[src/rtl/aes128_req_scheduler.sv]
// aes128_req_scheduler
// Shares one pipelined AES-128 core between NREQ requesters. Blocks are granted
// round-robin, registered onto the core inputs, and tracked by a tag pipeline
// that matches the core latency so each result leaves tagged with its requester.
// Build option: define AES_SCHED_FIXED_PRIO_EN for fixed priority (lowest index
// wins, no rotating pointer); leave it undefined for round-robin arbitration.
module aes128_req_scheduler #(
    parameter int NREQ    = 4,
    parameter int LATENCY = 21
) (
    input  logic                    clk,
    input  logic                    rst,
    input  logic                    en,
    input  logic                    drain,
    input  logic [NREQ-1:0]         req_valid,
    input  logic [NREQ*128-1:0]     req_data,
    output logic [NREQ-1:0]         req_ready,
    input  logic [127:0]            key,
    output logic [127:0]            core_plaintext,
    output logic [127:0]            core_key,
    input  logic [127:0]            core_ciphertext,
    output logic                    out_valid,
    output logic [$clog2(NREQ)-1:0] out_id,
    output logic [127:0]            out_data,
    output logic                    busy,
    output logic                    drained
);
    localparam int IDW  = $clog2(NREQ);
    localparam int CNTW = $clog2(LATENCY + 1);

    typedef enum logic [1:0] {S_IDLE, S_RUN, S_DRAIN} state_t;

    state_t          state_q, state_d;
    logic [IDW-1:0]  start_idx;
    logic [IDW-1:0]  arb_idx;
    logic [IDW-1:0]  gnt_idx;
    logic            gnt_any;
    logic            accept;
    logic [127:0]    sel_data;
    logic [127:0]    pt_q, key_q;
    logic            core_vld_q;
    logic [IDW-1:0]  core_id_q;
    logic            tag_vld_q [LATENCY];
    logic [IDW-1:0]  tag_id_q  [LATENCY];
    logic [CNTW-1:0] cnt_q, cnt_d;

`ifndef AES_SCHED_FIXED_PRIO_EN
    logic [IDW-1:0]  ptr_q, ptr_d;

    assign start_idx = ptr_q;

    // Next search start is one past the requester that just transferred
    always_comb begin
        ptr_d = ptr_q;
        if (accept) begin
            ptr_d = (gnt_idx == IDW'(NREQ - 1)) ? '0 : gnt_idx + IDW'(1);
        end
    end

    // Round-robin pointer register
    always_ff @(posedge clk or posedge rst) begin
        if (rst) begin
            ptr_q <= '0;
        end else begin
            ptr_q <= ptr_d;
        end
    end
`else
    assign start_idx = '0;
`endif

    // Pick the first valid requester scanning upward from the start index
    always_comb begin
        gnt_any = 1'b0;
        gnt_idx = '0;
        arb_idx = '0;
        for (int k = 0; k < NREQ; k++) begin
            arb_idx = IDW'((int'(start_idx) + k) % NREQ);
            if (!gnt_any && req_valid[arb_idx]) begin
                gnt_any = 1'b1;
                gnt_idx = arb_idx;
            end
        end
    end

    // Grant only in RUN; a drain request in the same cycle suppresses acceptance
    always_comb begin
        req_ready = '0;
        if (state_q == S_RUN && !drain && gnt_any) begin
            req_ready[gnt_idx] = 1'b1;
        end
    end

    // Grants go only to valid requesters, so any grant is a transfer
    assign accept = |req_ready;

    // Steer the granted requester's block toward the core input register
    always_comb begin
        sel_data = '0;
        for (int i = 0; i < NREQ; i++) begin
            if (req_ready[i]) begin
                sel_data = req_data[i*128 +: 128];
            end
        end
    end

    // Blocks sitting in the core: counted from presentation until retirement
    assign cnt_d = cnt_q + CNTW'(core_vld_q) - CNTW'(out_valid);

    // FSM next state; drained fires in the cycle the last in-flight result leaves
    always_comb begin
        state_d = state_q;
        drained = 1'b0;
        case (state_q)
            S_IDLE:  if (en) state_d = S_RUN;
            S_RUN:   if (drain) state_d = S_DRAIN;
            S_DRAIN: begin
                if (!core_vld_q && cnt_d == '0) begin
                    state_d = S_IDLE;
                    drained = 1'b1;
                end
            end
            default: state_d = S_IDLE;
        endcase
    end

    // Control state: FSM, core-stage tag and in-flight count
    always_ff @(posedge clk or posedge rst) begin
        if (rst) begin
            state_q    <= S_IDLE;
            core_vld_q <= 1'b0;
            core_id_q  <= '0;
            cnt_q      <= '0;
        end else begin
            state_q    <= state_d;
            core_vld_q <= accept;
            if (accept) begin
                core_id_q <= gnt_idx;
            end
            cnt_q      <= cnt_d;
        end
    end

    // Core input registers load only on an accepted transfer and hold otherwise
    always_ff @(posedge clk or posedge rst) begin
        if (rst) begin
            pt_q  <= '0;
            key_q <= '0;
        end else if (accept) begin
            pt_q  <= sel_data;
            key_q <= key;
        end
    end

    // Tag pipeline trailing the core input stage by exactly the core latency
    always_ff @(posedge clk or posedge rst) begin
        if (rst) begin
            for (int i = 0; i < LATENCY; i++) begin
                tag_vld_q[i] <= 1'b0;
                tag_id_q[i]  <= '0;
            end
        end else begin
            tag_vld_q[0] <= core_vld_q;
            tag_id_q[0]  <= core_id_q;
            for (int i = 1; i < LATENCY; i++) begin
                tag_vld_q[i] <= tag_vld_q[i-1];
                tag_id_q[i]  <= tag_id_q[i-1];
            end
        end
    end

    assign core_plaintext = pt_q;
    assign core_key       = key_q;
    assign out_valid      = tag_vld_q[LATENCY-1];
    assign out_id         = tag_id_q[LATENCY-1];
    // Gate the raw core output so stale pipeline contents never appear as data
    assign out_data       = out_valid ? core_ciphertext : '0;
    // A freshly accepted block is in flight while in the core input register too
    assign busy           = (cnt_q != '0) | core_vld_q;

endmodule
[config.mk]
export PLATFORM = asap7
export DESIGN_NAME = aes128_req_scheduler
export DESIGN_NICKNAME = d
export VERILOG_FILES = /design/src/rtl/aes128_req_scheduler.sv
export SDC_FILE = /design/constraint.sdc
export NUM_CORES = 1
export LEC_CHECK = 0
export BUFFER_PORTS_ARGS = -buffer_cell BUFx2_ASAP7_75t_R
export CORE_AREA = 0.8 0.8 38.8 39
export CORNER = TC
export CTS_CLUSTER_DIAMETER = 8
export DETAILED_ROUTE_END_ITERATION = 6
export DIE_AREA = 0 0 39.6 39.8
export GPL_ROUTABILITY_DRIVEN = 0
export PLACE_DENSITY = 0.47
export SLEW_MARGIN = 20
export SYNTH_ARGS = -nofsm -noshare
export SYNTH_HDL_FRONTEND = slang
export SYNTH_SLANG_ARGS = --single-unit
[constraint.sdc]
# times in ps, capacitances in fF
create_clock -name clk -period 1830 [get_ports clk]
set_clock_uncertainty 20 [all_clocks]
set_input_delay 0 -clock clk [delete_from_list [all_inputs] [get_ports clk]]
set_output_delay 0 -clock clk [all_outputs]
set_load 5 [all_outputs]
* Word level (Yosys, flattened, before mapping) *
Index checks and enable logic that the tools add are counted.

storage, ports and cells
  flip-flop bits (word level) = 331
  bits of input ports = 776
  output and inout bits = 393

operators by class
  add/sub/neg operators = 6
  $lt $le $gt $ge = 6
  equal/unequal tests = 6
  multiplexer cells = 31
  bitwise operators = 1
  reduce and logical (&&, ||, !) cells = 17

operators with widths
  operator               number
  $mux W128              5
  $mux W2                8
  $lt A2 B3 Y1 const B   5
  $mux W1                11
  $bmux W1 S2            4
  $logic_and A1 B1 Y1    7
  $ne A2 B2 Y1 const B   3
  $pmux W2 S3            1
  $add A5 B1 Y5          1
  $logic_not A1 Y1       5
  $logic_not A5 Y1       1
  $reduce_bool A5 Y1     1
  $sub A5 B1 Y5          1
  $add A2 B1 Y2 const B  2
  $add A2 B2 Y2 const B  2
  $eq A2 B2 Y1 const B   2
  $mux W4                1
  $reduce_or A4 Y1       1
  $reduce_and A3 Y1      1
  $demux W1 S2           1
  $eq A2 B1 Y1 const B   1
  $ge A2 B1 Y1 const B   1
  $logic_not A2 Y1       1
  $or A1 B1 Y1           1

* Depth between registers and ports, before layout *
Gate-level depths: netlist (run 1).

  depth in word-level cells = 21
  mapped depth = 11
  gate-level depth less buffers = 9

* Worst setup path before layout (run 1) *
Ideal clock, no wire load.

  kind = reg2out
  from = reg tag_vld_q, in the netlist out_valid
  to = out drained
  arrival = 386.3 ps
  data required time = 1,810.0 ps
  path slack = 1,423.7 ps
  cell stages (with the launch flop) = 12
  path buffers = 2
  cells stage by stage = DFFASRHQNx1 INVx1 BUFx2 BUFx2 AND2x2 FAx1 INVx1 AND4x1 AO21x1 XNOR2x2 OR5x1 INVx1

between the ends
  word-level cells in the longest chain between the ends = 5

ends and longest elaborated chain
  what                               RTL line  source
  from (decl)                        43        logic tag_vld_q [LATENCY];
  from (signal, indexed assignment)  166       tag_vld_q[i] <= tag_vld_q[i-1];
  $sub A5 B1 Y5                      108       assign cnt_d = cnt_q + CNTW'(core_vld_q) - CNTW'(out_valid);
  net cnt_d[4]                       45        logic [CNTW-1:0] cnt_q, cnt_d;
  $logic_not A5 Y1                   118       if (!core_vld_q && cnt_d == '0) begin
  $logic_and A1 B1 Y1                118
  $mux W1                            118
  $mux W1                            114       case (state_q)
  to (decl)                          26        output logic drained

The timed path passes the listed nets, and every way through them passes these cells.

* Final worst setup path (run 1) *
  from = reg state_q[0]
  to = reg pt_q[89] (netlist: core_plaintext[89])

between the ends
  word-level cells in the longest chain between the ends = 8
  elaborated cells between the ends (all ways) = 9
  those cells by class = 1 x eq/ne; 5 x mux; 3 x reduce/logical

ends and longest elaborated chain
  what                                 RTL line  source
  from (decl)                          33        state_t state_q, state_d;
  from (signal assigned)               135       state_q <= state_d;
  $eq A2 B1 Y1 *                       89        if (state_q == S_RUN && !drain && gnt_any) begin
  $logic_and A1 B1 Y1 * (2 in series)  89
  $mux W4 *                            89
  $mux W128 (4 in series)              101       if (req_ready[i]) begin
  to (signal assigned)                 150       pt_q <= sel_data;
  to (decl)                            40        logic [127:0] pt_q, key_q;

Mark *: on every way between the ends. The rest lies on a longest branch, timed or not.
A chain may end at the register's enable or synchronous reset.

==> results.json, run 1 <==
{
  "status": "complete, but fails checks",
  "violations": "negative hold slack",
  "placed_cell_area_um2": 366,
  "setup_viol": 0,
  "clock_latency_ps": 103,
  "multi_input_area_um2": 114,
  "setup_ws_ps": 1121,
  "clockBufferDepth": 3,
  "holdBufCountCts": 742,
  "die_y_um": 39.8,
  "period_share": 0.388,
  "synthTopCellsByArea": "DFFASRHQNx1, AO21x1, OA22x2, OA211x2, INVx1",
  "wl_m4_um": 2150,
  "arrival_ps": 768,
  "post-cts-setup-buffers": 0,
  "drt-initial-drc-count": 490,
  "wire_per_inst_um": 2.70,
  "cts_buffers": 44,
  "async_reset_ff_frac": 1.00,
  "drtAntennaViolNets": 0,
  "htree_levels": 2,
  "p_leak_nw": 425,
  "vias": 33739,
  "crit_required_ps": 1889,
  "layout.cells.non_filler": 5347,
  "synth.most_common_cell": "INVx1",
  "grt_max_degree": 149,
  "avgSynthCellArea_um2": 0.139,
  "drt_first_pass_iters": 4,
  "path_cells": "OR4x1 -> BUFx6f -> INVx8 -> OA31x2 -> BUFx6f -> BUFx24 -> AND2x4 -> AO21x1 -> BUFx2 -> OA22x2 -> BUFx2 -> BUFx2 -> BUFx2",
  "dp_hpwl_um": 10000,
  "synth-seq-cells": 331,
  "cp_max_fo": 92,
  "syn_inst": 1929,
  "reg2reg_from": "state_q[0]",
  "antenna_cells": 0,
  "startpoint": "state_q[0]",
  "cts_sinks": 331,
  "synthFlopType": "DFFASRHQNx1",
  "routed_wl_um": 14400,
  "synth.largest_area_cell": "DFFASRHQNx1",
  "final_nets": 5737,
  "max_freq_mhz": 1410,
  "whs_ps": -60.8,
  "ff_latch_area_um2": 125,
  "syn-cell-area_um2": 268,
  "dr_wl_m3_um": 6520,
  "finalInstanceArea_um2": 510,
  "p_per_area_nw_per_um2": 3480,
  "rr_endpoint": "core_plaintext[89]",
  "grt_pass1_wl_um": 18500,
  "layout-drive-gt1-share": 0.717,
  "ioPinCount": 1169,
  "peakVddDrop_v": 0.00195,
  "core.rowCount": 141,
  "ff2ff_setup_slack_ps": 1121,
  "hold_violations": 116,
  "core_um2": 1450,
  "min-delay-start": "req_data[268]",
  "synth.top_cell.area_share": 0.469,
  "worst_slew_pin_slew_ps": 285,
  "maxSlewViolCount": 0,
  "syn2layout_area_growth_pct": 90.5,
  "synth_cell_types": 33,
  "slew_headroom": 0.110,
  "cts_tree": "done",
  "port_buffers": 1168,
  "endpoint": "core_plaintext[89]",
  "nFillCells": 7019,
  "worst_path_most_repeated_cell": "BUFx2",
  "cts_root_buffer": "BUFx8",
  "cap_violations": 0,
  "crit_path_end_kind": "flop",
  "ys_seq_area_frac": 0.469,
  "setup_tns_ps": 0,
  "dpl.cell_count": 3620,
  "critPathLaunchType": "flop",
  "viasPerCell": 6.31,
  "synth_adder_area_share": 0.000762,
  "dieArea_um2": 1580,
  "gr-total-overflow": 0,
  "synth_commonest_cells": "INVx1, DFFASRHQNx1, AO21x1, BUFx2, OA21x2",
  "post_cts_resized": 0,
  "grt_pass1_vias": 27688,
  "grt_setup_unrepaired": "no",
  "path_clk_slew_ps": 14,
  "synth_compound_area_frac": 0.325,
  "synth_comb_area_leader": "compound AO/OA/AOI/OAI gates",
  "preCtsSetupSlack_ps": 1204,
  "ff2ff_path_depth": 13,
  "period_needed_ps": 709,
  "wl_m2_um": 4520,
  "dieWidth_um": 39.6,
  "min_path_type": "input pin to flop",
  "crit_type": "flop to flop",
  "slowest_stage": "OA31x2",
  "max_stage_delay_ps": 85,
  "initial_core_util": 0.185,
  "yosys.area_share.simple": 0.0943,
  "synth_xor_area_frac": 0.00419,
  "yosys_warnings": 1,
  "drcViolationCount": 0,
  "grt_util_all_layers": 0.0996
}
==> power by group <==
part / internal (mW) / total (mW) / switching, mW / leakage, nW
Combinational: 0.540 / 1.07 / 0.525 / 337
Sequential: 0.370 / 0.403 / 0.0332 / 59.2
Clock: 0.182 / 0.309 / 0.127 / 28.1
Total: 1.09 / 1.78 / 0.685 / 425
==> critical path: cells and delay by family (launching register included) <==
family | cells | cell delay, ps
AND/OR/NAND/NOR | 2 | 114
buffers and inverters | 8 | 258
AO/OA/AOI/OAI | 3 | 143
flip-flops | 1 | 74
==> layout by cell type, fill, tap and decap left out, types with 3 or more instances in the layout <==
master,count
BUFx2,2803
INVx1,335
DFFASRHQNx1,331
TIEHIx1,331
AO21x1,263
OA21x2,132
AND2x2,131
OR2x2,130
OA211x2,130
OA22x2,128
AO32x1,79
AO22x1,49
BUFx16f,41
BUFx3,10
INVx8,9
BUFx8,9
BUFx24,9
BUFx6f,9
XNOR2x2,5
AND3x1,5
INVx4,5
INVx3,5
OR4x1,4
BUFx10,4
NAND2x1,3
AND4x1,3
AND2x4,3
==> kinds of logic (layout without fill, tap and decap cells) <==
family,after synthesis,in the layout
AO/OA/AOI/OAI,787,787
XOR/XNOR,7,7
adder cells (fa/ha/maj),1,1
buffers and inverters,518,3253
flip-flops,331,331
other,1,331
AND/OR/NAND/NOR,284,284
==> stage by stage <==
| step | util | power (mW) |
|---|---|---|
| 6_report | 0.353 | 1.78 |
| 5_1_grt | 0.353 | 1.83 |
| 4_1_cts | 0.305 | 1.63 |
| 3_5_place_dp | 0.253 | 1.20 |
| 3_3_place_gp | 0.253 | 1.20 |
| 2_1_floorplan | - | 0.999 |
==> metal layers <==
metal / track usage / up-vias / share of wire
M7: 0.00314 / - / 0.00090
M6: 0.0000390 / 4 / 0.000069
M5: 0.0556 / 10 / 0.086
M4: 0.0630 / 718 / 0.15
M3: 0.185 / 2847 / 0.45
M2: 0.189 / 17844 / 0.31
M1: - / 12316 / -
==> worst min path at each step <==
stage | endpoint | cells after the start
2_1_floorplan | core_key[0] | 1
3_3_place_gp | core_key[99] | 2
3_5_place_dp | core_key[52] | 2
4_1_cts | core_plaintext[56] | 3
5_1_grt | core_plaintext[27] | 4
6_report | core_plaintext[12] | 4
==> cell type report <==
class	count	area share
tie	331	0.0284
multi-input combinational	1079	0.223
sequential	331	0.246
tap	353	0.0202
clock buffer	52	0.0289
inverter	338	0.0293
clock inverter	28	0.00980
timing repair buffer	2835	0.415
==> sequential cells by signal, indices dropped and copies added (netlist names) <==
signal	cells
core_vld_q	1
tag_vld_q	20
cnt_q	5
core_plaintext	128
tag_id_q	40
ptr_q	2
out_valid	1
core_id_q	2
state_q	2
out_id	2
core_key	128
(Power assumes the default switching activity.)
==> run 2, diff against run 1 <==
Settings changed: CORE_AREA 0.8 0.8 38.8 39 to 0.8 0.8 39.3 39.5, DIE_AREA 0 0 39.6 39.8 to 0 0 40.1 40.3.
Clock period 1830 ps to 740 ps, I/O delays scaled along.
==> run 2 against run 1 <==
Net effect: critical endpoint is now core_plaintext[75]; first-iteration DRC count increased by 17%; largest cell class unchanged; clock power grew 120%; total power increased by 140%; worst hold slack better by 8.3 ps; setup slack worse by 1000 ps; sequential power rose by 150%; the flow still finishes with violations (negative hold slack); die area grew 2.5%.
==> results.json, run 2 (synthesis results as in run 1) <==
{
  "status": "complete, but fails checks",
  "violations": "negative hold slack",
  "viasPerCell": 6.32,
  "slew_headroom": 0.296,
  "dieArea_um2": 1620,
  "crit_path_end_kind": "flop",
  "post-cts-setup-buffers": 0,
  "path_clk_slew_ps": 13,
  "dr_wl_m3_um": 6770,
  "setup_ws_ps": 89.4,
  "grt_pass1_vias": 27392,
  "initial_core_util": 0.180,
  "wl_m4_um": 1880,
  "finish.utilization": 0.342,
  "wire_per_inst_um": 2.66,
  "startpoint": "ptr_q[0]",
  "wl_m2_um": 4450,
  "cts_tree": "done",
  "cts_buffers": 40,
  "max_freq_mhz": 1540,
  "multi_input_area_um2": 114,
  "p_leak_nw": 422,
  "final_cell_mix": "BUFx2, INVx1, DFFASRHQNx1, TIEHIx1, AO21x1",
  "combPwrFrac": 0.610,
  "min_path_type": "input pin to flop",
  "drcViolationCount": 0,
  "cp_max_fo": 66,
  "preCtsSetupSlack_ps": 208,
  "crit_type": "flop to flop",
  "placed_cell_area_um2": 367,
  "holdPathStages": 4,
  "whs_ps": -52.4,
  "clockBufferDepth": 3,
  "period_needed_ps": 651,
  "final_nets": 5731,
  "cap_violations": 0,
  "port_buffers": 1168,
  "power.total_mw": 4.30,
  "core_um2": 1480,
  "dp_hpwl_um": 9760,
  "reg2reg_from": "ptr_q[0]",
  "drt-initial-drc-count": 575,
  "routed_wl_um": 14200,
  "critPathLaunchType": "flop",
  "ff2ff_path_depth": 11,
  "whs_endpoint": "core_plaintext[36]",
  "dpl.cell_count": 3627,
  "worst_slew_pin_slew_ps": 225,
  "hold_violations": 95,
  "nFillCells": 7252,
  "final_common_cell": "BUFx2",
  "p_sw_frac": 0.385,
  "dieWidth_um": 40.1,
  "grt_max_degree": 127,
  "ioPinCount": 1169,
  "period_share": 0.879,
  "drtAntennaViolNets": 0,
  "crit_required_ps": 805,
  "p_int_mw": 2.64,
  "pwr-share-seq": 0.232,
  "gr-total-overflow": 0,
  "syn2layout_area_growth_pct": 89.5,
  "min-delay-start": "req_data[420]",
  "finalInstanceArea_um2": 508,
  "layout.cells.non_filler": 5339,
  "vias": 33737,
  "drt_first_pass_iters": 4,
  "antenna_cells": 0,
  "setup_viol": 0,
  "top_layer_used": "M7",
  "die_y_um": 40.3,
  "layout-drive-gt1-share": 0.716,
  "arrival_ps": 715,
  "peakVddDrop_v": 0.00430,
  "core.rowCount": 143,
  "grt_setup_unrepaired": "no",
  "cts_root_buffer": "BUFx8",
  "ff2ff_setup_slack_ps": 89,
  "switching_power_mw": 1.65,
  "p_per_area_nw_per_um2": 8460,
  "grt_pass1_wl_um": 18300,
  "rr_endpoint": "core_plaintext[75]",
  "clock_latency_ps": 94,
  "grt_util_all_layers": 0.0954,
  "power_frac_clock": 0.158,
  "setup_tns_ps": 0,
  "htree_levels": 2,
  "maxSlewViolCount": 0,
  "ff_latch_area_um2": 125,
  "cts_sinks": 331
}
==> run 2: power by group through the flow <==
| stage | clock (mW) | combinational (mW) | sequential (mW) |
|---|---|---|---|
| after floorplan | 0 | 1.46 | 1.00 |
| after global placement | 0 | 1.96 | 1.01 |
| after detailed placement | 0 | 1.96 | 1.01 |
| after CTS | 0.689 | 2.25 | 0.996 |
| after global routing | 0.710 | 2.72 | 1.01 |
| final | 0.680 | 2.62 | 0.996 |
==> run 2: worst max-delay path, cell delays in order, from the launching register on <==
cell	delay, ps
DFFASRHQNx1	75
AOI221x1	98
BUFx10	66
BUFx24	66
OA211x2	65
AO21x1	23
AO32x1	30
BUFx2	20
OA22x2	25
BUFx2	20
BUFx2	17
BUFx2	18
==> run 2: layout make-up <==
class | count | share of cell area
clock inverter | 23 | 0.00793
timing repair buffer | 2833 | 0.416
inverter | 338 | 0.0296
tie | 331 | 0.0285
multi-input combinational | 1079 | 0.224
sequential | 331 | 0.247
tap | 358 | 0.0206
clock buffer | 46 | 0.0261
==> run 2: layer usage <==
| metal | up-vias | track usage |
|---|---|---|
| M2 | 17766 | 0.182 |
| M4 | 751 | 0.0508 |
| M1 | 12296 | - |
| M6 | 8 | 0 |
| M5 | 12 | 0.0461 |
| M3 | 2904 | 0.191 |
| M7 | - | 0 |
==> run 2: what timing repair did <==
| item | CTS | global route |
|---|---|---|
| endpoints found under the setup margin | 0 | 0 |
| endpoints found under the hold margin | 501 | 260 |
| hold buffers | 742 | 891 |
==> run 2: how the worst max path moves through the flow <==
| stage | to | cells after the start |
|---|---|---|
| 6_report | core_plaintext[75] | 11 |
| 3_5_place_dp | core_plaintext[95] | 7 |
| 2_1_floorplan | cnt_q[0] | 1 |
| 4_1_cts | req_ready[1] | 6 |
| 3_3_place_gp | core_plaintext[101] | 8 |
| 5_1_grt | core_plaintext[75] | 12 |
==> run 3, diff against run 2 <==
==> constraint.sdc (replaced) <==
# times in ps, capacitances in fF
create_clock -name clk -period 740 [get_ports clk]
set_clock_uncertainty 20 [all_clocks]
set_input_delay 111 -clock clk [delete_from_list [all_inputs] [get_ports clk]]
set_output_delay 111 -clock clk [all_outputs]
set_load 5 [all_outputs]
==> run 3 against run 2 <==
Net effect: the run now ends clean; design area decreased by 21%; clock power increased by 12%; first-iteration DRC count increased by 4.3%; via count decreased by 21%; critical path depth decreased by 1; largest power group unchanged.
==> results.json, run 3 (synthesis results as in run 1) <==
{
  "cts_tree": "done",
  "crit_path_end_kind": "primary output",
  "p_int_mw": 2.23,
  "clock_latency_ps": 101,
  "cts_sinks": 331,
  "grt_max_degree": 156,
  "preCtsSetupSlack_ps": 156,
  "status": "completed",
  "power_frac_clock": 0.203,
  "cap_violations": 0,
  "drt-initial-drc-count": 600,
  "max_freq_mhz": 1630,
  "initial_core_util": 0.180,
  "peakVddDrop_v": 0.00367,
  "m3_usage": 0.178,
  "grtUsagem4": 0.0525,
  "viasPerCell": 6.99,
  "hold_violations": 0,
  "setup_viol": 0,
  "dp_hpwl_um": 9870,
  "post_cts_resized": 0,
  "dieWidth_um": 40.1,
  "finalInstanceArea_um2": 399,
  "switching_power_mw": 1.52,
  "power.total_mw": 3.75,
  "path_clk_slew_ps": 16,
  "clockBufferDepth": 3,
  "final_cell_mix": "BUFx2, INVx1, DFFASRHQNx1, TIEHIx1, AO21x1",
  "wl_m4_um": 1740,
  "use_m2": 0.178,
  "holdPathStages": 2,
  "dieArea_um2": 1620,
  "grt_setup_unrepaired": "no",
  "antenna_cells": 0,
  "final_nets": 4207,
  "critPathLaunchType": "flop",
  "crit_type": "flop to primary output",
  "period_needed_ps": 613,
  "p_per_area_nw_per_um2": 9390,
  "whs_ps": 13.2,
  "worst_slew_pin_slew_ps": 260,
  "maxSlewViolCount": 0,
  "die_y_um": 40.3,
  "ioPinCount": 1169,
  "cp_max_fo": 55,
  "combPwrFrac": 0.532,
  "min_path_type": "input pin to flop",
  "syn2layout_area_growth_pct": 49.1,
  "arrival_ps": 482,
  "dr_wl_m3_um": 5810,
  "cts_root_buffer": "BUFx8",
  "final_common_cell": "BUFx2",
  "period_share": 0.829,
  "port_buffers": 1168,
  "core.rowCount": 143,
  "grt_pass1_vias": 24262,
  "wire_per_inst_um": 3.42,
  "setup_ws_ps": 127,
  "layout.cells.non_filler": 3822,
  "cts_buffers": 43,
  "top_usage_layer": "M3",
  "finish.utilization": 0.269,
  "layout-drive-gt1-share": 0.592,
  "p_sw_frac": 0.406,
  "dpl.cell_count": 3632,
  "vias": 26723,
  "drt_first_pass_iters": 4,
  "core_um2": 1480,
  "placed_cell_area_um2": 368,
  "htree_levels": 2,
  "setup_tns_ps": 0,
  "grt_pass1_wl_um": 17500,
  "grt_util_all_layers": 0.0926,
  "ff2ff_path_depth": 8,
  "p_leak_nw": 308,
  "wl_m2_um": 4340,
  "pwr-share-seq": 0.265,
  "crit_required_ps": 609,
  "slew_headroom": 0.187,
  "routed_wl_um": 13100,
  "drtAntennaViolNets": 0,
  "gr-total-overflow": 0,
  "drcViolationCount": 0
}
==> run 3: worst max-delay path, cell delays in order (launching register included) <==
cell and delay (ps):
DFFASRHQNx1 73, INVx3 55, AND2x2 36, FAx1 26, INVx1 16, AND4x1 31
AO21x1 18, XNOR2x2 39, OR5x1 47, INVx1 10, BUFx2 28
==> run 3: final timing paths <==
path	startpoint	endpoint	slack, ps
max reg2reg	ptr_q[1]	core_plaintext[83]	264
max	out_valid	drained	127
min in group asynchronous	rst	core_plaintext[47]	21
min reg2reg	tag_id_q[22]	tag_id_q[20]	16
min	key[37]	core_key[37]	13
max in group asynchronous	rst	core_plaintext[40]	458
==> run 3: final cells by class <==
class,count,area [µm²]
timing repair buffer,1306,99.0
inverter,338,15.0
multi-input combinational,1079,114
tie,331,14.5
sequential,331,125
fill,6985,1090
tap,358,10.4
clock buffer,52,14.7
clock inverter,27,6.58
==> run 3: per-layer routing <==
metal / share of wire / vias up
M2: 0.33 / 14425
M4: 0.13 / 737
M3: 0.44 / 2296
M6: 0 / 4
M7: 0.000077 / -
M5: 0.090 / 6
M1: - / 9255
==> run 3: what timing repair did <==
| action | in CTS | in global routing |
|---|---|---|
| hold buffers | 98 | 6 |
| setup buffers | 0 | 0 |
| hold endpoints to repair | 102 | 6 |
==> run 3: power by group through the flow <==
stage,clock [mW],sequential [mW],combinational (mW)
after floorplan,0,1.00,1.46
after global placement,0,1.01,1.97
after detailed placement,0,1.01,1.97
after CTS,0.773,0.995,1.99
after global routing,0.795,1.01,2.08
final,0.761,0.993,2.00
